<file path="src/rtl/stack_arbiter.sv">
// stack_arbiter: round-robin push/pop arbiter in front of one LIFO instance.
// Owns the stack clear, tracks depth, and rejects overflow/underflow.
module stack_arbiter #(
    parameter int WIDTH = 4,
    parameter int DEPTH = 16,
    localparam int DW = $clog2(DEPTH + 1)
) (
    input  logic               clock,
    input  logic               reset,
    input  logic [1:0]         req_valid,
    input  logic [1:0]         req_op,
    input  logic [2*WIDTH-1:0] req_data,
    output logic [1:0]         req_ready,
    output logic [1:0]         rsp_valid,
    output logic [WIDTH-1:0]   rsp_data,
    output logic               rsp_err,
    input  logic               flush,
    output logic               stk_push,
    output logic               stk_pop,
    output logic               stk_clear,
    output logic [WIDTH-1:0]   stk_wdata,
    input  logic [WIDTH-1:0]   stk_rdata,
    output logic [DW-1:0]      depth,
    output logic               full,
    output logic               empty,
    output logic [7:0]         err_count
);

    typedef enum logic [1:0] {
        S_INIT,
        S_CLEAR,
        S_RUN
    } state_t;

    localparam logic [DW-1:0] DEPTH_MAX = DW'(DEPTH);

    state_t           state;
    state_t           state_nxt;
    logic             rr_ptr;
    logic             grant;
    logic             winner;
    logic             win_op;
    logic [WIDTH-1:0] win_data;
    logic             push_ok;
    logic             pop_ok;
    logic             rej;

    // State register
    always_ff @(posedge clock or negedge reset) begin
        if (!reset) begin
            state <= S_INIT;
        end else begin
            state <= state_nxt;
        end
    end

    // Next-state decode; the stack is cleared for exactly one cycle in CLEAR
    always_comb begin
        state_nxt = state;
        stk_clear = 1'b0;
        unique case (state)
            S_INIT: begin
                state_nxt = S_CLEAR;
            end
            S_CLEAR: begin
                stk_clear = 1'b1;
                state_nxt = S_RUN;
            end
            S_RUN: begin
                if (flush) begin
                    state_nxt = S_CLEAR;
                end
            end
            default: begin
                state_nxt = S_INIT;
            end
        endcase
    end

    // Pick the winner: a lone requester wins, otherwise rr_ptr decides
    always_comb begin
        grant  = (state == S_RUN) && !flush && (|req_valid);
        winner = 1'b0;
        unique case (req_valid)
            2'b11:   winner = rr_ptr;
            2'b10:   winner = 1'b1;
            default: winner = 1'b0;
        endcase
        win_op   = req_op[winner];
        win_data = winner ? req_data[2*WIDTH-1:WIDTH]
                          : req_data[WIDTH-1:0];
    end

    // Grant and stack strobes; a rejected op touches neither the stack nor depth
    always_comb begin
        req_ready = 2'b00;
        if (grant) begin
            req_ready = winner ? 2'b10 : 2'b01;
        end
        push_ok   = grant && !win_op && (depth != DEPTH_MAX);
        pop_ok    = grant && win_op && (depth != '0);
        rej       = grant && !push_ok && !pop_ok;
        stk_push  = push_ok;
        stk_pop   = pop_ok;
        stk_wdata = push_ok ? win_data : '0;
    end

    // Depth tracks the stack; CLEAR empties it alongside stk_clear
    always_ff @(posedge clock or negedge reset) begin
        if (!reset) begin
            depth <= '0;
        end else if (state == S_CLEAR) begin
            depth <= '0;
        end else if (push_ok) begin
            depth <= depth + DW'(1);
        end else if (pop_ok) begin
            depth <= depth - DW'(1);
        end
    end

    // Round-robin pointer favours the loser of the last accept
    always_ff @(posedge clock or negedge reset) begin
        if (!reset) begin
            rr_ptr <= 1'b0;
        end else if (grant) begin
            rr_ptr <= ~winner;
        end
    end

    // Saturating count of rejected requests
    always_ff @(posedge clock or negedge reset) begin
        if (!reset) begin
            err_count <= '0;
        end else if (rej && (err_count != 8'hFF)) begin
            err_count <= err_count + 8'd1;
        end
    end

    // One-cycle registered response; pop data is captured with the pop
    always_ff @(posedge clock or negedge reset) begin
        if (!reset) begin
            rsp_valid <= '0;
            rsp_data  <= '0;
            rsp_err   <= 1'b0;
        end else begin
            rsp_valid <= req_ready;
            rsp_data  <= pop_ok ? stk_rdata : '0;
            rsp_err   <= rej;
        end
    end

    assign full  = (depth == DEPTH_MAX);
    assign empty = (depth == '0);

endmodule

</file>
<file path="config.mk">
export PLATFORM = asap7
export DESIGN_NAME = stack_arbiter
export DESIGN_NICKNAME = d
export VERILOG_FILES = /design/src/rtl/stack_arbiter.sv
export SDC_FILE = /design/constraint.sdc
export NUM_CORES = 1
export LEC_CHECK = 0
export BUFFER_PORTS_ARGS = -buffer_cell BUFx2_ASAP7_75t_R
export CORE_MARGIN = 3
export CORE_UTILIZATION = 30
export CORNER = TC
export CTS_CLUSTER_DIAMETER = 10
export DETAILED_ROUTE_END_ITERATION = 8
export SYNTH_ARGS = -nofsm -noshare
export SYNTH_HDL_FRONTEND = slang
export SYNTH_SLANG_ARGS = --single-unit
</file>
<file path="constraint.sdc">
# times in ps, capacitances in fF
create_clock -name clock -period 981 [get_ports clock]
set_input_delay 196.2 -clock clock [delete_from_list [all_inputs] [get_ports clock]]
set_output_delay 196.2 -clock clock [all_outputs]
set_load 2 [all_outputs]
</file>
**Word level (Yosys, flattened, before mapping)**

Index checks and enable logic that the tools add are counted.

- Add/subtract/negate cells: 3
- $lt $le $gt $ge: 1
- Eq/ne operators: 8
- Bitwise gates (word level): 1
- Multiplexer cells: 14
- Reductions and logical operators: 18

Operators with widths:

| operator | number |
|---|---|
| $mux 5 | 3 |
| $mux 4 | 3 |
| $logic_and 1x1->1 | 9 |
| $add 8x1->8 const B | 1 |
| $ne 8x8->1 const B | 1 |
| $eq 2x2->1 const B | 3 |
| $mux 2 | 3 |
| $pmux 2 s3 | 1 |
| $add 5x1->5 const B | 1 |
| $eq 5x5->1 const B | 1 |
| $logic_not 5->1 | 1 |
| $ne 5x5->1 const B | 1 |
| $reduce_bool 5->1 | 1 |
| $sub 5x1->5 const B | 1 |
| $logic_not 1->1 | 4 |
| $mux 1 | 3 |
| $reduce_bool 3->1 | 1 |
| $eq 2x1->1 const B | 1 |
| $logic_not 2->1 | 1 |
| $lt 1x2->1 const B | 1 |
| $ne 2x2->1 const B | 1 |
| $pmux 1 s2 | 1 |
| $reduce_or 2->1 | 1 |
| $not 1->1 | 1 |

- Bits in registers: 23
- Input port bits: 19
- Logic and storage cells: 52
- Output and inout bits: 31

**Logic depth before layout (Yosys ltp)**

Gate-level depths: netlist of the first run.

- Word-level depth: 11
- Gate-level depth with buffers: 13
- Gate-level depth less buffers: 12

**Worst setup path before layout of the first run**

OpenSTA, ideal clock, no wires.

- Path type: input to output
- Start: in req_valid[1]
- End: out stk_wdata[0]
- Buffers on the path: 2
- Setup slack: 413.8 ps
- Required time: 784.8 ps
- Data arrival time: 371.0 ps
- Cell stages on the path: 7
- Cells stage by stage: BUFx6f NOR2x2 OR4x1 OR3x2 INVx4 BUFx12f AND2x2

- Cells in the longest elaborated chain, start to end: 8
- Elaborated cells on any way between the ends: 12
- Classes of those cells: eq/ne (2); mux (5); reduce/logical (5)

RTL lines:

| what | RTL line | source |
|---|---|---|
| start: declaration | 10 | `input logic [1:0] req_valid,` |
| $eq 2x2->1 | 84 | `unique case (req_valid)` |
| $pmux 1 s2 | 84 |  |
| $mux 1 (not written as such) (2 in series) | 89 | `win_op = req_op[winner];` |
| $logic_not 1->1 | 100 | `push_ok = grant && !win_op && (depth != DEPTH_MAX);` |
| $logic_and 1x1->1 * (2 in series) | 100 |  |
| net stk_push | 18 | `output logic stk_push,` |
| $mux 4 * | 105 | `stk_wdata = push_ok ? win_data : '0;` |
| end: declaration | 21 | `output logic [WIDTH-1:0] stk_wdata,` |

Mark *: on every way through the listed nets, which the timed path passes. The rest lies on a longest branch. The select of a mux whose other input is x is not followed.

**Worst setup path in the final report of the first run**

- Start: in req_valid[0]
- End: out stk_wdata[3]

- Cells in the longest elaborated chain, start to end: 8
- Elaborated cells on any way between the ends: 12
- Classes of those cells: eq/ne (2); mux (5); reduce/logical (5)

RTL lines:

| what | RTL line |
|---|---|
| $eq 2x2->1 | 84 |
| $pmux 1 s2 | 84 |
| $mux 1 (not written as such) (2 in series) | 89 |
| $logic_not 1->1 | 100 |
| $logic_and 1x1->1 (2 in series) | 100 |
| $mux 4 * | 105 |

Every way passes the cells marked *; elsewhere a longest branch is shown, timed or not. The select of a mux whose other input is x is not followed.

==> impl_metrics.json, run 1 <==
{
  "run_status": "complete, no violations",
  "crit_chain": "BUFx2 -> NAND2x1 -> AO21x1 -> NAND2x1 -> OR3x2 -> INVx4 -> AND2x2 -> BUFx2",
  "r2r_slack_ps": 520,
  "yosysSeqAreaShare_pct": 44.4,
  "io_pins": 50,
  "grt-ovfl-total": 0,
  "chipWidth_um": 14.1,
  "design_area_um2": 25.7,
  "grt_max_degree": 24,
  "fin_crit_ps": 630,
  "wl_um": 511,
  "row_count": 29,
  "slew_violations": 0,
  "synthTopCellsByArea": "DFFASRHQNx1 44%, AND3x1 6.2%, INVx1 5.8%, AO21x1 5.3%, XNOR2x2 4.1%",
  "worst_setup_path_end_kind": "output pin",
  "ctsResizeCount": 0,
  "yosysWarnings": 1,
  "synth.distinct_cells": 32,
  "numCtsBuffers": 3,
  "worstSetupPathType": "in2out",
  "avgSynthCellArea_um2": 0.139,
  "slew_headroom_pct": 67.8,
  "num_vias": 1472,
  "worst_pin_slew_ps": 103,
  "r2r_cells": 12,
  "synthCells": 141,
  "slowest_delay_ps": 53,
  "preCtsSetupSlack_ps": 349,
  "finalSetupTns_ps": 0,
  "cp_slowest_cell": "OR3x2",
  "clk_path_buf_depth": 2,
  "dp_cells": 266,
  "grt_pass1_wl_um": 759,
  "ant_nets": 0,
  "ys_async_sr_fraction_pct": 100,
  "vdd_drop_max_v": 0.00116,
  "cts_sinks": 23,
  "first_pass_iters": 4,
  "dieArea_um2": 199,
  "switchingPower_mw": 0.0515,
  "core-area_um2": 63.0,
  "min_path_type": "reg2reg",
  "cts_tree": "done",
  "wl_m4_um": 90,
  "wl_m3_um": 225,
  "skew_ps": 4.91,
  "cp.arrival_ps": 433,
  "final-setup-viol-count": 0,
  "r2r_end": "depth[3]",
  "grt_setup_unrepaired": "no",
  "power.leakage_nw": 18.4,
  "path_max_fanout": 12,
  "gp_congestion": 0.495,
  "synth-seq-cells": 23,
  "ctsHoldBuffers": 0,
  "cts.reportedPaths.clkPinSlew_ps": 41,
  "seq_power_share_pct": 33.8,
  "cp_data_required_time_ps": 785,
  "die_h_um": 14.1,
  "cts_root_buf": "BUFx2",
  "drive_gt1_share_pct": 34.9,
  "finalNetCount": 234,
  "yosys.area.top_type": "DFFASRHQNx1",
  "fin_crit_sh_pct": 64.2,
  "hold_start": "rr_ptr",
  "combPwrFrac_pct": 52.6,
  "portBuffers": 49,
  "synth_top_area_share_pct": 44.4,
  "grt_pass1_vias": 1391,
  "reg2reg_from": "rr_ptr",
  "n_fill_cell": 350,
  "setup_ws_ps": 351,
  "clkLatencyLatePin_ps": 50,
  "drc": 0,
  "hold_depth": 1,
  "wl_m2_um": 153,
  "cts_setup_buffers": 0,
  "cts_max_level": 1,
  "syn2layout_area_growth_pct": 30.8,
  "holdPathEnd": "rr_ptr",
  "drt-initial-drc-count": 31,
  "intPower_mw": 0.0678,
  "p_sw_share_pct": 43.1,
  "grt_util_all_layers_pct": 3.11,
  "instances_no_fill": 270,
  "antenna_cells": 0,
  "start_kind": "primary input",
  "maxCapViolCount": 0,
  "wl_per_cell_um": 1.89,
  "fmax_ghz": 1.59,
  "synth.cell_area_um2": 19.6,
  "finalHoldViolCount": 0,
  "layout_common_cells": "52 x BUFx2, 26 x INVx1, 23 x DFFASRHQNx1, 23 x TIEHIx1, 14 x AND3x1",
  "fin_hold_ws_ps": 60.1,
  "power.share.clock_pct": 13.7,
  "via_per_inst": 5.45,
  "postPlaceCellArea_um2": 25.3,
  "layout_commonest_cell": "BUFx2",
  "initial_core_util_pct": 31.2,
  "dp_hpwl_um": 436,
  "power_density_mw_per_mm2": 4640,
  "synth_ff_type": "DFFASRHQNx1"
}
## power by group through the flow
stage | sequential (mW) | combinational [mW] | clock, mW
floorplan | 0.0401 | 0.0483 | 0
global placement | 0.0410 | 0.0636 | 0
detailed placement | 0.0412 | 0.0640 | 0
CTS | 0.0403 | 0.0642 | 0.0167
global route | 0.0408 | 0.0674 | 0.0173
finish | 0.0403 | 0.0627 | 0.0163
## cells by family after synthesis
group | share of synthesized area (%)
other | 0.223
AO/OA/AOI/OAI | 13.9
flip-flops | 44.4
adder cells (fa/ha/maj) | 2.08
AND/OR/NAND/NOR | 24.9
buffers and inverters | 9.58
XOR/XNOR | 4.97
## cell usage after synthesis (all sizes together) (2+ instances only)
master	number
XNOR2	5
NAND2	8
BUF	4
OAI21	2
INV	28
DFFASRHQN	23
FA	2
AND3	14
OA211	2
OR4	3
AND4	5
AO21	13
AOI211	3
AND2	8
AOI21	4
NOR2	7
OR3	4
## worst max-delay path by stage
stage	to	from	slack, ps	cells past startpoint
finish	stk_wdata[3]	req_valid[0]	351	8
global route	stk_wdata[3]	req_valid[0]	340	8
global placement	stk_wdata[0]	req_valid[0]	352	8
detailed placement	stk_wdata[0]	req_valid[0]	349	8
CTS	stk_wdata[0]	req_valid[0]	349	8
floorplan	stk_wdata[0]	req_valid[1]	414	7
## worst max-delay path, delay by kind of cell
| family | cells | cell delay (ps) |
|---|---|---|
| AOI/OAI and AO/OA | 1 | 32 |
| and+or+nand+nor | 4 | 139 |
| buffers and inverters | 3 | 64 |
## per-stage QoR
stage,utilization (%),power [mW]
2_1_floorplan,-,0.0884
3_3_place_gp,40.1,0.105
3_5_place_dp,40.1,0.105
4_1_cts,40.8,0.121
5_1_grt,40.8,0.125
6_report,40.8,0.119
## sequential cells by signal, summed over array words and instances (netlist names)
signal	count
rr_ptr	1
depth	5
err_count	8
rsp_data	4
state	2
rsp_valid	2
rsp_err	1
## per-layer routing
| layer | share of wire (%) | GRT usage [%] |
|---|---|---|
| M2 | 30 | 5.42 |
| M3 | 44 | 5.55 |
| M4 | 18 | 2.91 |
| M5 | 8.2 | 1.59 |
| M6 | 0 | 0 |
| M7 | 0 | 0 |
## area by class of cell
| type | count | area [um^2] | share of cell area (%) |
|---|---|---|---|
| Tap cell | 58 | 1.69 | 6.58 |
| Clock buffer | 4 | 0.423 | 1.65 |
| Tie cell | 23 | 1.01 | 3.92 |
| Multi-Input combinational cell | 85 | 9.00 | 35.0 |
| Inverter | 28 | 1.28 | 4.99 |
| Sequential cell | 23 | 8.72 | 33.9 |
| Timing Repair Buffer | 49 | 3.57 | 13.9 |
No activity file was read; power rests on OpenSTA's default activity.
==> run 2: changes to the inputs <==
==> constraint.sdc (replaced) <==
# times in ps, capacitances in fF
create_clock -name clock -period 534 [get_ports clock]
set_input_delay 106.8 -clock clock [delete_from_list [all_inputs] [get_ports clock]]
set_output_delay 106.8 -clock clock [all_outputs]
set_load 2 [all_outputs]
==> impl_metrics.json, run 2 (same netlist as run 1, synthesis figures left out) <==
{
  "grt_pass1_wl_um": 771,
  "vdd_drop_max_v": 0.00156,
  "min_path_type": "reg2reg",
  "row_count": 29,
  "cts_setup_buffers": 0,
  "drive_gt1_share_pct": 35.2,
  "grt-ovfl-total": 0,
  "slew_violations": 0,
  "run_status": "complete, no violations",
  "ctsResizeCount": 0,
  "design_area_um2": 25.8,
  "die_h_um": 14.1,
  "io_pins": 50,
  "register_area_um2": 8.72,
  "worst_setup_path_end_kind": "flop",
  "drt-initial-drc-count": 25,
  "worstSetupPathType": "reg2reg",
  "r2r_end": "depth[3]",
  "skew_ps": 4.93,
  "syn2layout_area_growth_pct": 31.3,
  "r2r_slack_ps": 103,
  "crit_start": "depth[0]",
  "wl_per_cell_um": 1.85,
  "chipWidth_um": 14.1,
  "dp_cells": 267,
  "gp_congestion": 0.500,
  "cp_data_required_time_ps": 574,
  "portBuffers": 49,
  "worst_pin_slew_ps": 102,
  "regMostFlops": "err_count",
  "multi_input_area_um2": 9.00,
  "combPwrFrac_pct": 52.6,
  "seq_power_share_pct": 33.8,
  "intPower_mw": 0.125,
  "cts_tree": "done",
  "fin_crit_sh_pct": 80.7,
  "ant_nets": 0,
  "power.share.clock_pct": 13.6,
  "postPlaceCellArea_um2": 25.4,
  "antenna_cells": 0,
  "clk_path_buf_depth": 2,
  "dp_hpwl_um": 430,
  "ctsHoldBuffers": 0,
  "largest_register_ff_count": 8,
  "wl_um": 501,
  "finalNetCount": 235,
  "cp.arrival_ps": 471,
  "n_fill_cell": 357,
  "reg2reg_from": "depth[0]",
  "initial_core_util_pct": 31.2,
  "p_sw_share_pct": 42.7,
  "layout_commonest_cell": "BUFx2",
  "grt_util_all_layers_pct": 3.10,
  "grt_setup_unrepaired": "no",
  "fmax_ghz": 2.32,
  "cts_root_buf": "BUFx2",
  "first_pass_iters": 2,
  "r2r_cells": 12,
  "num_vias": 1444,
  "power.leakage_nw": 18.5,
  "grt_max_degree": 24,
  "finalSetupTns_ps": 0,
  "cts.reportedPaths.clkPinSlew_ps": 41,
  "cp-endpoint": "depth[3]",
  "cts_max_level": 1,
  "instances_no_fill": 271,
  "reg.largest.list": "err_count (8), depth (5), rsp_data (4)",
  "slew_headroom_pct": 68.0,
  "finalHoldViolCount": 0,
  "core-area_um2": 63.0,
  "dieArea_um2": 199,
  "power_density_mw_per_mm2": 8460,
  "via_per_inst": 5.33,
  "layout_common_cells": "52 x BUFx2, 26 x INVx1, 23 x DFFASRHQNx1, 23 x TIEHIx1, 14 x AND3x1",
  "numCtsBuffers": 3,
  "final-setup-viol-count": 0,
  "switchingPower_mw": 0.0932,
  "clkLatencyLatePin_ps": 50,
  "fin_crit_ps": 431,
  "drc": 0,
  "fin_hold_ws_ps": 58.4,
  "cts_sinks": 23,
  "grt_pass1_vias": 1433,
  "start_kind": "flop",
  "maxCapViolCount": 0,
  "path_max_fanout": 12
}
==> run 2: power by group through the flow <==
stage               combinational (mW)  sequential (mW)  clock (mW)
global placement                 0.117           0.0759           0
global route                     0.124           0.0753      0.0316
finish                           0.115           0.0738      0.0297
floorplan                       0.0888           0.0737           0
CTS                              0.118           0.0740      0.0301
detailed placement               0.117           0.0757           0
==> run 2: final cells by class <==
cell class              instances  share of cell area (%)
multi-input cells              85                    34.9
flip-flops and latches         23                    33.8
repair buffers                 50                    14.2
well taps                      58                    6.56
inverters                      28                    4.98
tie cells                      23                    3.90
clock buffers                   4                    1.64
==> run 2: worst max-delay path, cell delays in order, from the launching register on <==
cell	delay [ps]
DFFASRHQNx1	83
AND4x1	49
NAND2x1	12
INVx1	18
OR3x2	30
INVx4	18
FAx1	41
FAx1	45
OR5x1	52
INVx1	9
AO32x1	24
AO21x1	17
AO21x2	20
==> run 2: stage by stage <==
step / util, % / total power, mW / setup slack, ps
after floorplan: - / 0.162 / 77.9
after global placement: 40.2 / 0.193 / 55.8
after detailed placement: 40.2 / 0.193 / 51.8
after CTS: 40.9 / 0.222 / 102
after global routing: 40.9 / 0.231 / 78.7
final: 40.9 / 0.218 / 103
==> run 2: layer usage <==
metal	GRT usage, %	up-vias	wire length, um
M6	0	0	0
M7	0	-	0
M2	5.60	756	164
M3	5.77	81	222
M4	2.63	29	79
M5	1.34	0	34
M1	-	578	-
==> run 2: how the worst min path moves through the flow <==
stage            startpoint     endpoint  slack [ps]  cells past startpoint
2_1_floorplan        rr_ptr       rr_ptr          59                      1
3_3_place_gp         rr_ptr       rr_ptr          62                      1
3_5_place_dp         rr_ptr       rr_ptr          61                      1
4_1_cts              rr_ptr       rr_ptr          59                      1
5_1_grt        stk_rdata[3]  rsp_data[3]          60                      2
6_report             rr_ptr       rr_ptr          58                      1
==> run 3: changes to the inputs <==
==> constraint.sdc (replaced) <==
# times in ps, capacitances in fF
create_clock -name clock -period 390 [get_ports clock]
set_input_delay 78 -clock clock [delete_from_list [all_inputs] [get_ports clock]]
set_output_delay 78 -clock clock [all_outputs]
set_load 2 [all_outputs]
==> impl_metrics.json, run 3 (same netlist as run 1, synthesis figures left out) <==
{
  "regMostFlops": "err_count",
  "start_kind": "flop",
  "wl_m3_um": 234,
  "worst_pin_slew_ps": 107,
  "power_density_mw_per_mm2": 12100,
  "core-area_um2": 63.0,
  "via_per_inst": 5.25,
  "cpMostUsedCell": "FAx1",
  "antenna_cells": 0,
  "dieArea_um2": 199,
  "cts_tree": "done",
  "die_h_um": 14.1,
  "finalNetCount": 254,
  "fmax_ghz": 2.67,
  "layout_commonest_cell": "BUFx2",
  "largest_register_ff_count": 8,
  "cp_slowest_cell": "DFFASRHQNx1",
  "crit_buf_inv": 3,
  "syn2layout_area_growth_pct": 39.7,
  "reg.largest.list": "err_count (8), depth (5), rsp_data (4)",
  "reg2reg_from": "depth[3]",
  "total_power_mw": 0.331,
  "instances_no_fill": 290,
  "power.leakage_nw": 21.4,
  "chipWidth_um": 14.1,
  "r2r_end": "depth[3]",
  "layout_common_cells": "52 x BUFx2, 25 x INVx1, 23 x DFFASRHQNx1, 23 x TIEHIx1, 19 x BUFx3",
  "fin_crit_ps": 375,
  "crit_chain": "AND4x2 -> NAND2x1 -> INVx2 -> OR3x2 -> INVx4 -> FAx1 -> FAx1 -> OR5x1 -> INVx1 -> AO32x1 -> AO21x1 -> AO21x2",
  "clkLatencyLatePin_ps": 49,
  "finalSetupTns_ps": 0,
  "wl_per_cell_um": 1.81,
  "numCtsBuffers": 3,
  "grt_pass1_vias": 1477,
  "cp.arrival_ps": 414,
  "setup_ws_ps": 15.0,
  "io_pins": 50,
  "first_pass_iters": 2,
  "ctsHoldBuffers": 0,
  "grt_max_degree": 24,
  "r2r_slack_ps": 15,
  "min_path_type": "in2async",
  "initial_core_util_pct": 31.2,
  "drive_gt1_share_pct": 41.4,
  "cts.reportedPaths.clkPinSlew_ps": 41,
  "ant_nets": 0,
  "clk_path_buf_depth": 2,
  "cp_data_required_time_ps": 429,
  "dp_cells": 277,
  "preCtsSetupSlack_ps": -2.36,
  "finalHoldViolCount": 0,
  "worst_setup_path_end_kind": "flop",
  "run_status": "complete, no violations",
  "n_fill_cell": 360,
  "dp_hpwl_um": 442,
  "grt-ovfl-total": 0,
  "wl_m4_um": 76,
  "path_max_fanout": 5,
  "grt_util_all_layers_pct": 3.17,
  "skew_ps": 3.88,
  "wl_m2_um": 168,
  "fin_hold_ws_ps": 33.3,
  "fin_util_pct": 43.6,
  "vdd_drop_max_v": 0.00362,
  "r2r_cells": 12,
  "fin_crit_sh_pct": 96.1,
  "drc": 0,
  "grt_pass1_wl_um": 772,
  "portBuffers": 49,
  "path_delay_family": "simple AND/OR/NAND/NOR gates",
  "row_count": 29,
  "cts_max_level": 1,
  "register_area_um2": 8.72,
  "num_vias": 1523,
  "cts_root_buf": "BUFx2",
  "gp_congestion": 0.497,
  "slew_violations": 0,
  "maxCapViolCount": 0,
  "design_area_um2": 27.4,
  "wl_um": 524,
  "final-setup-viol-count": 0,
  "drt-initial-drc-count": 47,
  "multi_input_area_um2": 9.01,
  "worstSetupPathType": "reg2reg",
  "cts_sinks": 23,
  "slew_headroom_pct": 66.7,
  "slowest_delay_ps": 72,
  "postPlaceCellArea_um2": 26.2
}
run 3: cell types whose count changed in the layout (fill, tap and decap cells not counted):
cell	before	now
BUFx3	1	19
INVx2	1	3
AND4x1	5	4
AND4x2	0	1
INVx1	26	25
run 3: what timing repair did:
action | in CTS | in global routing
setup buffers | 3 | 6
endpoints found under the setup margin | 4 | 1
gates resized for setup | 0 | 1
pin swaps | 1 | 6
hold endpoints to repair | 0 | 0
cloned | 0 | 1
run 3: how the worst max path moves through the flow:
| stage | startpoint | end | slack (ps) | depth (start not counted) |
|---|---|---|---|---|
| floorplan | req_valid[1] | depth[3] | -28 | 13 |
| global placement | req_valid[0] | depth[3] | 1 | 13 |
| detailed placement | req_valid[0] | depth[3] | -2 | 13 |
| CTS | depth[2] | depth[3] | 5 | 12 |
| global route | depth[3] | depth[3] | -3 | 12 |
| finish | depth[3] | depth[3] | 15 | 12 |
run 3: final cells by class:
| type | count | share of cell area [%] |
|---|---|---|
| tap | 58 | 6.16 |
| multi-input combinational | 85 | 32.8 |
| timing repair buffer | 68 | 19.1 |
| inverter | 28 | 4.73 |
| clock buffer | 4 | 1.54 |
| tie | 23 | 3.67 |
| sequential | 23 | 31.8 |
| timing repair inverter | 1 | 0.213 |
run 3: layer usage:
metal	part of all wire, %	track usage (%)
M2	32	5.59
M3	45	5.86
M4	15	2.57
M5	8.4	1.67
M6	0	0
M7	0	0
run 3: power by group:
part           internal [mW]  switching (mW)  total [mW]
clock                 0.0187          0.0222      0.0409
sequential            0.0827          0.0149      0.0976
combinational         0.0940          0.0984       0.192
